$ cat src/rtl/uart_pkg.sv
// Shared definitions for the UART TX arbiter slice: FSM encoding, the
// busy-acknowledge timeout and the TX8 baud divisor constants.
package uart_pkg;

    // Arbiter FSM encoding (2-bit)
    typedef enum logic [1:0] {
        S_IDLE      = 2'd0,
        S_ISSUE     = 2'd1,
        S_WAIT_BUSY = 2'd2,
        S_WAIT_DONE = 2'd3
    } state_t;

    // Cycles to wait in WAIT_BUSY for TX8 to acknowledge a start pulse
    localparam int BUSY_TIMEOUT = 4;

    // TX8 divisors at 24 MHz (clocks per bit)
    localparam int DIV_115200 = 208;
    localparam int DIV_9600   = 2500;
    localparam int DIV_SIM    = 10;

    // TX8 frame: 1 start bit, 8 data bits, 2 stop bits
    localparam int FRAME_BITS = 11;

endpackage

$ cat src/rtl/uart_tx_arbiter_if.sv
// Request/transmit bundle between byte producers, the arbiter and TX8.
// Optional member req_lock exists only when UART_TX_ARB_LOCK_EN is defined.
//
// Handshake: req_valid[i] rises when requester i has a byte and stays high,
// with req_data[8*i+7:8*i] stable, until the single-cycle req_ready[i] pulse;
// the byte is accepted on that cycle. tx_start is a one-cycle pulse to TX8,
// tx_data is held until TX8 drops tx_busy after the frame.
interface uart_tx_arbiter_if #(
    parameter int N_REQ = 4,
    parameter int IDW   = 2
);
    logic [N_REQ-1:0]   req_valid;
    logic [8*N_REQ-1:0] req_data;
    logic [N_REQ-1:0]   req_ready;
`ifdef UART_TX_ARB_LOCK_EN
    logic [N_REQ-1:0]   req_lock;
`endif
    logic               tx_start;
    logic [7:0]         tx_data;
    logic               tx_busy;
    logic [IDW-1:0]     gnt_id;
    logic               active;

`ifdef UART_TX_ARB_LOCK_EN
    modport slave  (input  req_valid, req_data, req_lock, tx_busy,
                    output req_ready, tx_start, tx_data, gnt_id, active);
    modport master (output req_valid, req_data, req_lock, tx_busy,
                    input  req_ready, tx_start, tx_data, gnt_id, active);
`else
    modport slave  (input  req_valid, req_data, tx_busy,
                    output req_ready, tx_start, tx_data, gnt_id, active);
    modport master (output req_valid, req_data, tx_busy,
                    input  req_ready, tx_start, tx_data, gnt_id, active);
`endif

endinterface

$ cat src/rtl/uart_tx_arbiter_rr_pick.sv
// Combinational round-robin picker: first set request after last_i, with wrap.
// last_i itself is checked last, so a sole requester is picked again.
module rr_pick #(
    parameter int N_REQ = 4,
    parameter int IDW   = 2
) (
    input  logic [N_REQ-1:0] req_i,
    input  logic [IDW-1:0]   last_i,
    output logic [IDW-1:0]   win_o,
    output logic             any_o
);

    logic [IDW-1:0] idx;

    // Scan farthest-first so the nearest request after last_i wins
    always_comb begin
        win_o = last_i;
        any_o = 1'b0;
        idx   = '0;
        for (int k = N_REQ; k >= 1; k--) begin
            idx = IDW'((int'(last_i) + k) % N_REQ);
            if (req_i[idx]) begin
                win_o = idx;
                any_o = 1'b1;
            end
        end
    end

endmodule

$ cat src/rtl/uart_tx_arbiter.sv
// Round-robin arbiter sharing one TX8 transmitter among N_REQ byte sources.
// One byte per grant; tx_data is latched at grant and held for the frame.
// IDW must equal clog2(N_REQ).
// Build option UART_TX_ARB_LOCK_EN: adds req_lock so a requester that had
// lock set when its byte was accepted keeps the grant while still valid.
module uart_tx_arbiter
    import uart_pkg::*;
#(
    parameter int N_REQ = 4,
    parameter int IDW   = 2
) (
    input  logic             clk,
    input  logic             rst,
    uart_tx_arbiter_if.slave bus,
    output state_t           state_o
);

    state_t           state_q, state_d;
    logic [IDW-1:0]   gnt_q, gnt_d;
    logic [7:0]       data_q, data_d;
    logic [2:0]       cnt_q, cnt_d;
    logic [N_REQ-1:0] ready;
    logic             start;
    logic [IDW-1:0]   rr_win;
    logic [IDW-1:0]   pick;
    logic             rr_any;
`ifdef UART_TX_ARB_LOCK_EN
    logic             lock_q, lock_d;
`endif

    rr_pick #(.N_REQ(N_REQ), .IDW(IDW)) u_pick (
        .req_i (bus.req_valid),
        .last_i(gnt_q),
        .win_o (rr_win),
        .any_o (rr_any)
    );

`ifdef UART_TX_ARB_LOCK_EN
    // A locked channel keeps the transmitter as long as it still has data
    assign pick = (lock_q && bus.req_valid[gnt_q]) ? gnt_q : rr_win;
`else
    assign pick = rr_win;
`endif

    // State, grant, held byte and timeout counter registers
    always_ff @(posedge clk) begin
        if (rst) begin
            state_q <= S_IDLE;
            gnt_q   <= IDW'(N_REQ - 1);
            data_q  <= 8'h00;
            cnt_q   <= '0;
        end else begin
            state_q <= state_d;
            gnt_q   <= gnt_d;
            data_q  <= data_d;
            cnt_q   <= cnt_d;
        end
    end

`ifdef UART_TX_ARB_LOCK_EN
    // Lock flag of the most recently accepted byte
    always_ff @(posedge clk) begin
        if (rst) lock_q <= 1'b0;
        else     lock_q <= lock_d;
    end
`endif

    // Next-state and handshake outputs
    always_comb begin
        state_d = state_q;
        gnt_d   = gnt_q;
        data_d  = data_q;
        cnt_d   = cnt_q;
        ready   = '0;
        start   = 1'b0;
`ifdef UART_TX_ARB_LOCK_EN
        lock_d  = lock_q;
`endif
        case (state_q)
            S_IDLE: begin
                // A TX8 still busy (e.g. after an arbiter-only reset) blocks grants
                if (!bus.tx_busy && rr_any) begin
                    gnt_d   = pick;
                    data_d  = bus.req_data[{pick, 3'b000} +: 8];
                    state_d = S_ISSUE;
                end
            end
            S_ISSUE: begin
                start      = 1'b1;
                ready[gnt_q] = 1'b1;
                cnt_d      = '0;
`ifdef UART_TX_ARB_LOCK_EN
                lock_d     = bus.req_lock[gnt_q];
`endif
                state_d    = S_WAIT_BUSY;
            end
            S_WAIT_BUSY: begin
                // No acknowledge in time: the byte is dropped, no retry
                if (bus.tx_busy)                           state_d = S_WAIT_DONE;
                else if (cnt_q == 3'(BUSY_TIMEOUT - 1))    state_d = S_IDLE;
                else                                       cnt_d   = cnt_q + 3'd1;
            end
            S_WAIT_DONE: begin
                if (!bus.tx_busy) state_d = S_IDLE;
            end
            default: state_d = S_IDLE;
        endcase
    end

    assign bus.req_ready = ready;
    assign bus.tx_start  = start;
    assign bus.tx_data   = data_q;
    assign bus.gnt_id    = gnt_q;
    assign bus.active    = (state_q != S_IDLE);
    assign state_o       = state_q;

endmodule

$ cat src/flat_wrapper.sv
// flat-port wrapper written by rule: the top's interface ports become plain ports
module uart_tx_arbiter_flat import uart_pkg::*;
#(
    parameter int N_REQ = 4,
    parameter int IDW   = 2
)
  (clk, rst, state_o, bus_req_valid, bus_req_data, bus_tx_busy, bus_req_ready, bus_tx_start, bus_tx_data, bus_gnt_id, bus_active);
  uart_tx_arbiter_if #(.N_REQ(N_REQ), .IDW(IDW)) bus_i ();
  input  logic clk;
  input  logic rst;
  output state_t state_o;
  input wire logic [$bits(bus_i.req_valid)-1:0] bus_req_valid;
  input wire logic [$bits(bus_i.req_data)-1:0] bus_req_data;
  input wire logic [$bits(bus_i.tx_busy)-1:0] bus_tx_busy;
  output wire logic [$bits(bus_i.req_ready)-1:0] bus_req_ready;
  output wire logic [$bits(bus_i.tx_start)-1:0] bus_tx_start;
  output wire logic [$bits(bus_i.tx_data)-1:0] bus_tx_data;
  output wire logic [$bits(bus_i.gnt_id)-1:0] bus_gnt_id;
  output wire logic [$bits(bus_i.active)-1:0] bus_active;
  assign bus_i.req_valid = bus_req_valid;
  assign bus_i.req_data = bus_req_data;
  assign bus_i.tx_busy = bus_tx_busy;
  assign bus_req_ready = bus_i.req_ready;
  assign bus_tx_start = bus_i.tx_start;
  assign bus_tx_data = bus_i.tx_data;
  assign bus_gnt_id = bus_i.gnt_id;
  assign bus_active = bus_i.active;
  uart_tx_arbiter #(.N_REQ(N_REQ), .IDW(IDW)) u_core (.clk(clk), .rst(rst), .bus(bus_i), .state_o(state_o));
endmodule
$ cat config.mk
export PLATFORM = asap7
export DESIGN_NAME = uart_tx_arbiter_flat
export DESIGN_NICKNAME = d
export VERILOG_FILES = /design/src/rtl/uart_pkg.sv /design/src/rtl/uart_tx_arbiter_if.sv /design/src/rtl/uart_tx_arbiter_rr_pick.sv /design/src/rtl/uart_tx_arbiter.sv /design/src/flat_wrapper.sv
export SDC_FILE = /design/constraint.sdc
export NUM_CORES = 1
export LEC_CHECK = 0
export ABC_AREA = 0
export BUFFER_PORTS_ARGS = -buffer_cell BUFx2_ASAP7_75t_R
export CAP_MARGIN = 20
export CORE_ASPECT_RATIO = 1.4
export CORE_MARGIN = 2.5
export CORE_UTILIZATION = 35
export CORNER = TC
export DETAILED_ROUTE_END_ITERATION = 6
export PLACE_DENSITY = 0.63
export SLEW_MARGIN = 20
export SYNTH_ARGS = -nofsm -noshare
export SYNTH_HDL_FRONTEND = slang
export SYNTH_HIERARCHICAL = 1
export SYNTH_MINIMUM_KEEP_SIZE = 0
export SYNTH_SLANG_ARGS = --single-unit
$ cat constraint.sdc
# times in ps, capacitances in fF
create_clock -name clk -period 332 [get_ports clk]
set_input_delay 66.4 -clock clk [delete_from_list [all_inputs] [get_ports clk]]
set_output_delay 66.4 -clock clk [all_outputs]
set_load 1 [all_outputs]
==> results of run 1 <==
cell usage after synthesis:
cell,n
AO22x1,1
OR2x2,3
OA211x2,17
NOR2x1,10
AOI21x1,2
BUFx2,4
AO21x2,7
AND2x2,3
OA21x2,1
NAND2x1,21
AO21x1,4
OR3x1,3
OAI21x1,1
DFFHQNx1,15
BUFx6f,1
AO221x2,1
INVx1,39
AND3x1,15
OR4x1,3
NAND2x2,1
AO31x2,1
OR3x2,1
BUFx3,2
OAI22x1,1
metrics by stage:
step,area [um^2],std cells,hold WS (ps),utilization [%]
after floorplan,16.2,157,57.6,-
after global placement,21.6,266,60.6,48.7
after detailed placement,21.6,266,60.2,48.7
after CTS,21.9,270,40.2,49.4
after global routing,21.9,270,40.8,49.4
final,21.9,270,40.5,49.4
worst max-delay path, stage by stage (launching register included):
cell,delay [ps]
DFFHQNx1,60
INVx1,31
INVx1,24
AO22x1,26
AO221x2,42
INVx1,28
OA211x2,48
NOR2x1,12
AO21x2,21
final cells by class:
type,count,area (um^2)
fillers,262,22.5
inverters,39,1.71
multi-input cells,96,9.54
flip-flops and latches,15,4.37
clock buffers,4,0.292
well taps,58,1.69
repair buffers,58,4.32
power breakdown:
group          total (mW)  switching, mW  internal, mW  leakage (nW)
sequential         0.0649        0.00334        0.0615          3.34
combinational      0.0764         0.0368        0.0396          14.4
clock              0.0291         0.0168        0.0123         0.273
total               0.170         0.0569         0.113          18.0
cell families (layout without fill, tap and decap cells):
group	count (synthesis)	in the layout
AO/OA/AOI/OAI	36	36
buffers and inverters	46	101
flip-flops	15	15
AND/OR/NAND/NOR	60	60
routing by layer:
layer  GRT usage [%]  share of wire (%)
M6                 0                  0
M7                 0                  0
M3              6.29                 40
M5              2.07                7.1
M4              3.57                 19
M2              6.38                 33
worst max path at each step:
stage,end,slack [ps],cells past startpoint
floorplan,u_core/bus.tx_data[0]$_SDFFE_PP0P_,22,10
global placement,u_core/bus.tx_data[2]$_SDFFE_PP0P_,26,8
detailed placement,u_core/bus.tx_data[6]$_SDFFE_PP0P_,26,8
CTS,u_core/bus.tx_data[6]$_SDFFE_PP0P_,25,8
global route,u_core/bus.tx_data[2]$_SDFFE_PP0P_,8,8
finish,u_core/bus.tx_data[0]$_SDFFE_PP0P_,26,8
state kept, by name, indices dropped and copies added (netlist names):
signal	count
u_core/bus.tx_data	8
u_core/cnt_q	3
u_core/bus.gnt_id	2
u_core/state_o	2
cell usage in the layout, fill, tap and decap left out, types with 2 or more instances in the layout:
cell | synthesis | final
OR2x2 | 3 | 3
AO21x2 | 7 | 7
OR4x1 | 3 | 3
BUFx2 | 4 | 60
INVx1 | 39 | 39
AND3x1 | 15 | 15
NOR2x1 | 10 | 10
AOI21x1 | 2 | 2
AO21x1 | 4 | 4
DFFHQNx1 | 15 | 15
NAND2x1 | 21 | 21
OR3x1 | 3 | 3
AND2x2 | 3 | 3
OA211x2 | 17 | 17
==> impl_summary.md, run 1 <==
CTS
The later pin in the worst-skew pair is clocked with a latency of 43 ps. For this design, the sink count on the clock tree is 15. TritonCTS built the clock tree. The total of cells resized after clock tree synthesis is 0. Clock-pin slew was measured on the worst setup and hold paths at 27 ps.

The tree is rooted in a BUFx2. The maximum clock path buffer count is 2. CTS built an H-tree with a depth of 1. The number of buffers inserted by hold repair at cts is 0.

The number of buffers added by the clock tree synthesis step is 3. Buffers added to address setup during post-CTS repair amount to 0.

Place
The post-placement setup slack is 26.0 ps. The detailed placement HPWL is 370 um. The placer's final routability congestion estimate is 0.486. Input and output buffers added on the ports amount to 56.

Logic synthesis
DFFHQNx1 takes more of the synthesized area than any other cell. Summing the areas of all fa, ha and maj instances in the mapped netlist gives 0% of the synthesized area. The netlist area before placement is 16.2 um^2. The synthesized netlist devotes 25.7% of its cell area to compound gates. The post-synthesis share of cell area spent on and, or, nand and nor gates is 33.1%. The number of nets in the synthesized netlist is 196. A synthesized cell averages 0.103 um^2.

After synthesis, the largest family of logic cells by area is simple AND/OR/NAND/NOR gates. After synthesis, the cell types taking the most area are DFFHQNx1, OA211x2, NAND2x1, INVx1, AND3x1. Synthesis handed over a netlist of 157 instances. The xor and xnor area share after synthesis is 0%.

The sequential-to-total area share from yosys stat is 27.0%. The post-synthesis sequential element count is 15. The fraction of post-synthesis cell area in the top cell type by area is 27.0%. The synthesized netlist contains 24 unique library cells. During synthesis, Yosys emitted a total of 34 warnings.

Routing
The detailed-routed wire length on M3 is 172 um. Summed over all layers, the routed wires come to 425 um. In the routed design, unresolved DRC markers number 0. The length of routed wiring on M2 is 140 um.

In this run, the number of DRC markers left after iteration 0 of detailed routing was 20. The routed wire length per instance is 1.57 um. The total M4 wirelength after detailed routing is 81 um.

The total iterations of the first detailed-routing run is 2. Summing over every cut layer, the via total after detailed routing is 1344. The mean number of vias per cell is 4.98.

The residual antenna-violating net count after detailed routing is 0.

Critical path
The worst register-to-register path ends at u_core/bus.tx_data[0]$_SDFFE_PP0P_. The launching element type of the critical path is a register. STA puts the critical path data arrival time at 337 ps. The number of cells traversed by the worst register-to-register path is 8. The critical path is of the register to register type. In this run the critical register-to-register path is launched from u_core/bus.gnt_id[1]$_SDFFE_PP1P_. The required time of the worst setup path is 364 ps. STA classifies the critical path endpoint as a register. Tracing the worst setup path back leads to its startpoint at u_core/bus.gnt_id[1]$_SDFFE_PP1P_. The reg-to-reg setup timing slack is 26 ps. The highest fanout seen on the critical path is 10.

Floorplanning
The die outline area is 140 um^2. The die is 10.8 um wide. After floorplanning, the core was divided into 29 placement rows. The number of top-level pins is 57. The vertical die dimension is 13.1 um.

The core box area is 44.4 um^2. The starting utilization of the core area is 36.6%.

Cells and area
The final net count is 252. The area growth from synthesis to layout is 35.0%. Cells with a size suffix above 1 make up 45.8% of the layout. The number of antenna diodes in the final layout is 0.

Timing
The total count of max-transition violations in the final report is 0. The clock period could shrink to 306 ps. The total of endpoints with negative setup slack in the final report is 0. Headroom to the max-slew limit came out at 76.7%.

Based on the critical path, the design can be clocked at up to 3.27 GHz. Dividing the final minimum period by the clock period gives 92.1%. Setup repair after global routing left no endpoint under its margin. Across the routed clock network, the largest skew measured is 3.20 ps. Across all setup checks in the final design, the least slack found is 26.3 ps.

In the final timing run, aggregate negative setup slack is 0 ps. For the pin with the worst max-slew slack, the measured transition is 74.5 ps. The hold violation count in the final report is 0.

Global route
The overall overflow remaining after global route is 0. The wire length of the first global-routing pass is 650 um. Entering global routing, the biggest net connects 34 pins. The overall track demand over capacity in global routing is 3.67%. The via count of the first global-routing pass is 1319.

Hold path
The startpoint of the worst hold path is rst. The capture endpoint of the worst hold path is u_core/state_o[0]$_SDFFE_PP0P_. The worst hold path passes through 2 cells. In this run the worst hold path is classified as input pin to register.

Flow run
The tool flagged a number of max-cap violations equal to 0.

Power and ir drop
Power spread over the standard cell area amounts to 7780 mW/mm^2. The largest vdd supply drop is 0.00305 V. The leakage power summed over all cells is 18.0 nW. Power comes to 0.170 mW.

Status
The flow ran to the end, and the final reports show no timing, DRC or antenna violations.
(Power assumes the default switching activity.)
==> inputs of run 2 (changes only) <==
--- a/config.mk
+++ b/config.mk
@@ -5,7 +5,7 @@
 export SDC_FILE = /design/constraint.sdc
 export NUM_CORES = 1
 export LEC_CHECK = 0
-export ABC_AREA = 0
+export ABC_AREA = 1
 export BUFFER_PORTS_ARGS = -buffer_cell BUFx2_ASAP7_75t_R
 export CAP_MARGIN = 20
 export CORE_ASPECT_RATIO = 1.4
@@ -13,7 +13,7 @@
 export CORE_UTILIZATION = 35
 export CORNER = TC
 export DETAILED_ROUTE_END_ITERATION = 6
-export PLACE_DENSITY = 0.63
+export PLACE_DENSITY = 0.6
 export SLEW_MARGIN = 20
 export SYNTH_ARGS = -nofsm -noshare
 export SYNTH_HDL_FRONTEND = slang
==> run 2 against run 1 <==
  * Sequential cell count unchanged
  * Critical path depth grew 2
  * Core utilization shrank 2.2 points
  * Worst hold slack better by 2.4 ps
  * Global-route usage grew 0.33 points
  * Via count grew 24%
  * First-iteration DRC count unchanged
  * Non-clock buffer count is 10 higher
  * Final area up 24%
  * Critical endpoint is now u_core/bus.tx_data[1]$_SDFFE_PP0P_
  * Largest cell class unchanged
==> impl_summary.md, run 2 <==
CTS
CTS built an H-tree with a depth of 1. The clock-pin slew on the worst setup and hold paths is 29 ps. The CTS root buffer is BUFx2. TritonCTS built the clock tree. In this run the deepest clock path goes through 2 buffers. The number of buffers added by the clock tree synthesis step is 3. The clock reaches the later pin of the worst-skew pair after 44 ps. The clock sink count is 15.

Cells and area
Measured on the finished design, the core utilization comes to 47.2%. The library cell used most frequently in the layout, excluding fill and tap cells, is BUFx2. The register with the most flip-flops in the layout has 8 of them. In the final design database the tool counted 276 nets. The filler-free cell count of the finished design is 302.

The post-route netlist has 50.4% of its cells at a drive strength greater than 1. The count of inserted antenna diode cells is 0. The area growth from synthesis to layout is 30.6%. The final cell area excluding filler cells is 27.2 um^2. Leaving out fill and tap cells, the most frequent cells in the layout are BUFx2, OAI21x1, AOI21x1.

Timing
At the pin with the least slew margin, the transition time is 119 ps. The total count of max-transition violations in the final report is 0. The hold violation count in the final report is 0. The total of endpoints with negative setup slack in the final report is 0.

Adding up every negative setup slack in the final design gives 0 ps. The final critical path takes up 96.6% of the cycle. The final worst setup slack is 11.2 ps. The maximum clock skew at final layout is 3.05 ps. Across all hold checks on the routed design, the worst slack comes to 42.9 ps. The minimum clock period after layout is 321 ps. The top achievable clock speed is 3.12 GHz. Setup repair after global routing left no endpoint under its margin. The worst slew slack as a fraction of its limit is 62.8%.

Place
The post-placement setup slack is 0.929 ps. Detailed placement ended at an HPWL of 475 um. Counting tap cells, the placed design contains a total of 298 instances. In this run the tool buffered the top-level ports with 56 buffer cells. In this run the cell area measured after placement is 26.8 um^2. The congestion estimate from routability-driven global placement came to 0.548.

Status
The flow ran to the end, and the final reports show no timing, DRC or antenna violations.

Routing
The residual antenna-violating net count after detailed routing is 0. After detailed routing, the number of remaining DRC violations is 0. The routed wire length per instance is 1.77 um. The detailed router finished its first iteration with 20 violations. The routed layout has 1670 vias.

The total wire length after detailed routing is 534 um. The total iterations of the first detailed-routing run is 4. The mean number of vias per cell is 5.53.

Critical path
The largest individual stage delay along the critical path comes from the cell DFFHQNx1. The worst setup path is of the register to register kind. In this run the number of cells on the critical path is 10.

The number of cells traversed by the worst register-to-register path is 10. Traced cell by cell, the critical path runs through INVx3, XNOR2x1, OAI21x1, NAND2x1, AOI21x1, XOR2x2, BUFx6f, OAI21x1, OA22x2, AOI21x1. The worst setup path is captured at a register. Data on the critical path is required at its endpoint by 363 ps. The cell family contributing the most delay on the critical path is XOR/XNOR gates. Data on the critical path arrives at its endpoint at 352 ps. The launching element type of the critical path is a register. The critical path contains buffers and inverters numbering 2 combined. Along the worst path, the maximum fanout reaches 8. The delay contributed by the slowest stage of the critical path is 64 ps.

Power and ir drop
Summing internal, switching and leakage power gives 0.607 mW. For this design the ratio of total power to cell area is 22300 mW/mm^2. The largest vdd supply drop is 0.00581 V. Summed over all cells, the static leakage comes to 22.4 nW.

Global route
The first global-routing pass estimated 844 um of wire. The maximum number of pins on one net before global-route repair is 21. After global routing the overflow that remains totals 0. The via count of the first global-routing pass is 1632. In the global route stage, overall resource usage came out at 4.00%.

Logic synthesis
The dominant register cell in the synthesized netlist is DFFHQNx1. The number of different library cells in the post-synthesis netlist is 33. When the netlist entered floorplanning its net count stood at 213. In this run the mean area of a mapped cell was 0.120 um^2.

The most used standard cell by instance count after synthesis is OAI21x1. Yosys attributes the largest share of cell area to DFFHQNx1, OAI21x1, AOI21x1, OA21x2, NAND2x1. After synthesis the cells add up to 20.8 um^2. The async set or reset register ratio after synthesis is 0%. Counting every instance in the synthesized netlist gives 174.

The library cell with the largest summed area after synthesis is DFFHQNx1. The commonest cells after synthesis are OAI21x1, AOI21x1, NAND2x1. The sequential-to-total area share from yosys stat is 21.0%. The fraction of post-synthesis cell area in the top cell type by area is 21.0%. The post-synthesis sequential element count is 15. The number of warnings issued by yosys is 34.

Floorplanning
Pin placement for this block handled 57 I/O pins. The die covers 163 um^2. After floorplanning, the core was sized to cover 57.7 um^2. The starting utilization of the core area is 36.1%.

In this run the core area contains 33 standard-cell rows. The die extent in x is 11.5 um. The vertical die dimension is 14.1 um.

Hold path
The type of the worst min-delay path is input pin to register. Along the worst hold path, the cell count comes to 2.

Flow run
The number of max-cap violations is 0.
[run 2: cell count changes after synthesis, moves of 5 or more]
cell / previous run / this run
INVx1: 39 / 15
AO21x2: 7 / 0
INVx2: 0 / 5
OR2x2: 3 / 10
OA21x2: 1 / 15
AOI21x1: 2 / 18
NAND2x1: 21 / 16
OA211x2: 17 / 0
AOI22x1: 0 / 5
OAI21x1: 1 / 23
AND3x1: 15 / 4
[run 2: logic make-up (layout without fill, tap and decap cells)]
family                    after synthesis  count (layout)  share of synthesized area [%]
AOI/OAI and AO/OA                      67              67                           37.6
and+or+nand+nor                        54              54                           25.1
buffers and inverters                  34              96                           13.1
DFF                                    15              15                           21.0
xor gates and xnor gates                4               4                           3.29
[run 2: worst register-to-register path: stages, from the launching register on]
cell,delay (ps)
DFFHQNx1,64
INVx3,26
XNOR2x1,34
OAI21x1,20
NAND2x1,22
AOI21x1,13
XOR2x2,51
BUFx6f,29
OAI21x1,10
OA22x2,28
AOI21x1,12
[run 2: cell type report]
cell class | instances | area (um^2)
Inverter | 24 | 1.47
Multi-Input combinational cell | 125 | 13.7
Sequential cell | 15 | 4.37
Tap cell | 66 | 1.92
Timing Repair Buffer | 68 | 5.31
Clock buffer | 4 | 0.423
Fill cell | 335 | 30.5
[run 2: final timing paths]
kind / startpoint / endpoint / slack [ps]
max: u_core/bus.gnt_id[0]$_SDFFE_PP1P_ / u_core/bus.tx_data[1]$_SDFFE_PP0P_ / 11
min: rst / u_core/cnt_q[1]$_SDFFE_PP0P_ / 43
min reg2reg: u_core/bus.tx_data[2]$_SDFFE_PP0P_ / u_core/bus.tx_data[2]$_SDFFE_PP0P_ / 67
max reg2reg: u_core/bus.gnt_id[0]$_SDFFE_PP1P_ / u_core/bus.tx_data[1]$_SDFFE_PP0P_ / 11
[run 2: per-layer routing]
layer  routed length, um  vias to the layer above  global-route usage [%]  share of wire (%)
M7                     0                        -                       0                  0
M6                     0                        0                       0                  0
M5                    39                        0                    1.84                7.3
M4                    65                       27                    2.58                 12
M3                   236                       85                    7.76                 44
M2                   193                      862                    7.44                 36
M1                     -                      696                       -                  -
[run 2: report_power, final]
| group | switching (mW) | internal, mW |
|---|---|---|
| clock network | 0.0184 | 0.0219 |
| registers | 0.0154 | 0.0827 |
| logic | 0.252 | 0.216 |
| total | 0.286 | 0.321 |
[run 2: timing repair]
action | in CTS | in global routing
endpoints found under the setup margin | 2 | 3
hold buffers | 0 | 0
setup buffers | 0 | 0
gates resized for setup | 1 | 1
==> inputs of run 3 (changes only) <==
--- a/config.mk
+++ b/config.mk
@@ -13,6 +13,7 @@
 export CORE_UTILIZATION = 35
 export CORNER = TC
 export DETAILED_ROUTE_END_ITERATION = 6
+export MAX_ROUTING_LAYER = M5
 export PLACE_DENSITY = 0.6
 export SLEW_MARGIN = 20
 export SYNTH_ARGS = -nofsm -noshare
==> run 3 against run 2 <==
  * Count of clock-buffer cells in the layout stayed put
  * Sequential power is essentially flat
  * Worst hold slack worse by 1.1 ps
  * Clock skew up 1.1 ps
  * Sequential share of layout area is 0.051 points lower
  * Clock power hardly changed
  * Power is 0.11% higher
  * Cell count increased by 0.33%
==> impl_summary.md, run 3 (synthesis results as in run 2) <==
CTS
The number of buffers added by the clock tree synthesis step is 3. The maximum clock path buffer count is 2. The insertion delay to the later sink of the worst-skew pair is 45 ps.

The number of H-tree levels is 1. TritonCTS built the clock tree. The clock-pin slew on the worst setup and hold paths is 30 ps. The root buffer cell chosen for the clock tree is BUFx2. Clock tree synthesis found a total of 15 sinks.

For this design, the CTS-stage hold fixing added 0 buffers.

Timing
The total count of max-transition violations in the final report came to 0. The setup total negative slack is 0 ps. The hold violation count in the final report came to 0. Setup repair after global routing could not meet its margin everywhere.

Clock skew on the completed layout was measured at 4.11 ps. The worst slack on hold paths is 41.8 ps. The measured slew at the worst slew-check pin is 118 ps.

The smallest clock period supported by the final layout is computed as 318 ps. The worst slew slack as a fraction of its limit is 63.0%. Static timing analysis puts the maximum clock frequency at 3.14 GHz. The share of the cycle needed by the critical path after routing is 95.8%. The total of endpoints with negative setup slack in the final report is 0.

Routing
Wire segments on M3 add up to 227 um in the final route. The length of routed wiring on M2 is 201 um. The routed wire length per instance is 1.75 um. For this block, the via count after detailed routing is 1627.

Summed over all layers, the routed wires come to 529 um. The first detailed-routing pass took 2 iterations. The detailed-route DRC error count is 0. The mean number of vias per cell is 5.37.

The total M4 wirelength after detailed routing is 55 um. The detail route stage leaves a number of antenna-violating nets equal to 0. The number of design-rule violations left by the first detailed-router iteration is 26.

Place
The placer's final routability congestion estimate is 0.591. Summed over all nets, the half-perimeter wirelength after detailed placement is 477 um. The number of buffers added on ports is 56.

Floorplanning
The starting utilization of the core area is 36.1%. After floorplanning, the core was divided into 33 placement rows. The die extent in x is 11.5 um.

57 I/O pins were placed. The die covers 163 um^2. The core box area is 57.7 um^2.

The die is 14.1 um tall.

Critical path
The signal on the critical path passes through INVx3, XNOR2x1, OAI21x1, NAND2x1, AOI21x1, XOR2x2, BUFx6f, OAI21x1, OA22x2, AOI21x1. The critical path ends at u_core/bus.tx_data[1]$_SDFFE_PP0P_. The delay contributed by the slowest stage of the critical path is 64 ps. The reg-to-reg setup timing slack is 14 ps.

The highest fanout seen on the critical path is 8. The first element of the critical path is u_core/bus.gnt_id[0]$_SDFFE_PP1P_. The launching element type of the critical path is a register. The required time of the worst setup path is 364 ps.

The number of cells traversed by the worst register-to-register path is 10. Data on the critical path arrives at its endpoint at 351 ps. The critical-path cell with the highest stage delay is DFFHQNx1. The worst register-to-register path begins at u_core/bus.gnt_id[0]$_SDFFE_PP1P_. The end of the worst register-to-register path is u_core/bus.tx_data[1]$_SDFFE_PP0P_. The worst setup path is of the register to register kind. The critical path endpoint category is a register.

Global route
The overall overflow remaining after global route is 0. The overall track demand over capacity in global routing is 5.23%. The via count of the first global-routing pass came to 1629. The wire length of the first global-routing pass is 839 um.

The global routing usage on M3 is 7.61%. The maximum number of pins on one net before global-route repair is 21. The layer flagged by global routing as most heavily used is M2. The global routing M4 resource utilization is 2.07%.

For this run, global-route usage on M2 was measured as 7.95%.

Cells and area
The final net count is 277. The library cells used most frequently in the layout, excluding fill and tap cells, are BUFx2, OAI21x1, AOI21x1. In the final layout, the share of cells above drive strength 1 is 50.6%. The register with the most flip-flops in the layout has 8 of them. The library cell used most frequently in the layout, excluding fill and tap cells, is BUFx2. The final standard cell utilization of the core is 47.3%. The count of inserted antenna diode cells is 0. Compared with the post-synthesis result, the final layout area differs by 31.1%.

Hold path
The type of the worst min-delay path is input pin to register.

Power and ir drop
The largest vdd supply drop is 0.00496 V. The leakage power summed over all cells is 22.5 nW. In this run the power density over the cells is 22200 mW/mm^2.

Status
The flow ran to the end, and the final reports show no timing, DRC or antenna violations.

Flow run
The tool flagged a number of max-cap violations equal to 0.
## run 3: changes by cell type in the layout (fill, tap and decap cells not counted), sizes merged
cell,previous run,this run
BUF,72,73
## run 3: layer usage
layer / share of wire, % / up-vias
M1: - / 699
M2: 38 / 825
M3: 43 / 78
M4: 10 / 25
M5: 8.5 / 0
M6: 0 / 0
M7: 0 / -
## run 3: how the worst min path moves through the flow
stage / startpoint / to / slack (ps) / cells after the start
6_report: rst / u_core/cnt_q[1]$_SDFFE_PP0P_ / 42 / 2
2_1_floorplan: u_core/bus.gnt_id[0]$_SDFFE_PP1P_ / u_core/bus.gnt_id[0]$_SDFFE_PP1P_ / 59 / 1
5_1_grt: rst / u_core/cnt_q[1]$_SDFFE_PP0P_ / 40 / 2
3_3_place_gp: u_core/bus.tx_data[3]$_SDFFE_PP0P_ / u_core/bus.tx_data[3]$_SDFFE_PP0P_ / 67 / 3
3_5_place_dp: u_core/bus.tx_data[4]$_SDFFE_PP0P_ / u_core/bus.tx_data[4]$_SDFFE_PP0P_ / 68 / 3
4_1_cts: rst / u_core/cnt_q[1]$_SDFFE_PP0P_ / 41 / 2
## run 3: critical path: cells and delay by family, from the launching register on
family / cells / cell delay (ps)
DFF: 1 / 64
buffers and inverters: 2 / 55
AOI/OAI and AO/OA: 5 / 81
xor gates and xnor gates: 2 / 83
and+or+nand+nor: 1 / 21
## run 3: final cells by class
| class | count | area (um^2) |
|---|---|---|
| inverter | 24 | 1.47 |
| sequential | 15 | 4.37 |
| multi-input combinational | 125 | 13.7 |
| fill | 322 | 30.4 |
| tap | 66 | 1.92 |
| clock buffer | 4 | 0.423 |
| timing repair buffer | 69 | 5.39 |
## run 3: report_power, final
group / internal (mW) / switching [mW] / leakage [nW]
combinational: 0.218 / 0.251 / 18.7
sequential: 0.0827 / 0.0153 / 3.36
clock: 0.0219 / 0.0182 / 0.512
total: 0.323 / 0.285 / 22.5
## run 3: timing repair
item | in CTS | in global routing
gates resized for setup | 0 | 2
setup endpoints to repair | 0 | 8
endpoints found under the hold margin | 0 | 0
setup buffers | 0 | 0
## run 3: through the flow
| stage | instance area, um^2 | worst slack [ps] | power [mW] | instances |
|---|---|---|---|---|
| after floorplan | 21.2 | 0.667 | 0.523 | 174 |
| after global placement | 26.9 | 5.60 | 0.575 | 299 |
| after detailed placement | 26.9 | 1.40 | 0.574 | 299 |
| after CTS | 27.3 | 0.663 | 0.614 | 303 |
| after global routing | 27.3 | -0.293 | 0.639 | 303 |
| final | 27.3 | 13.8 | 0.607 | 303 |
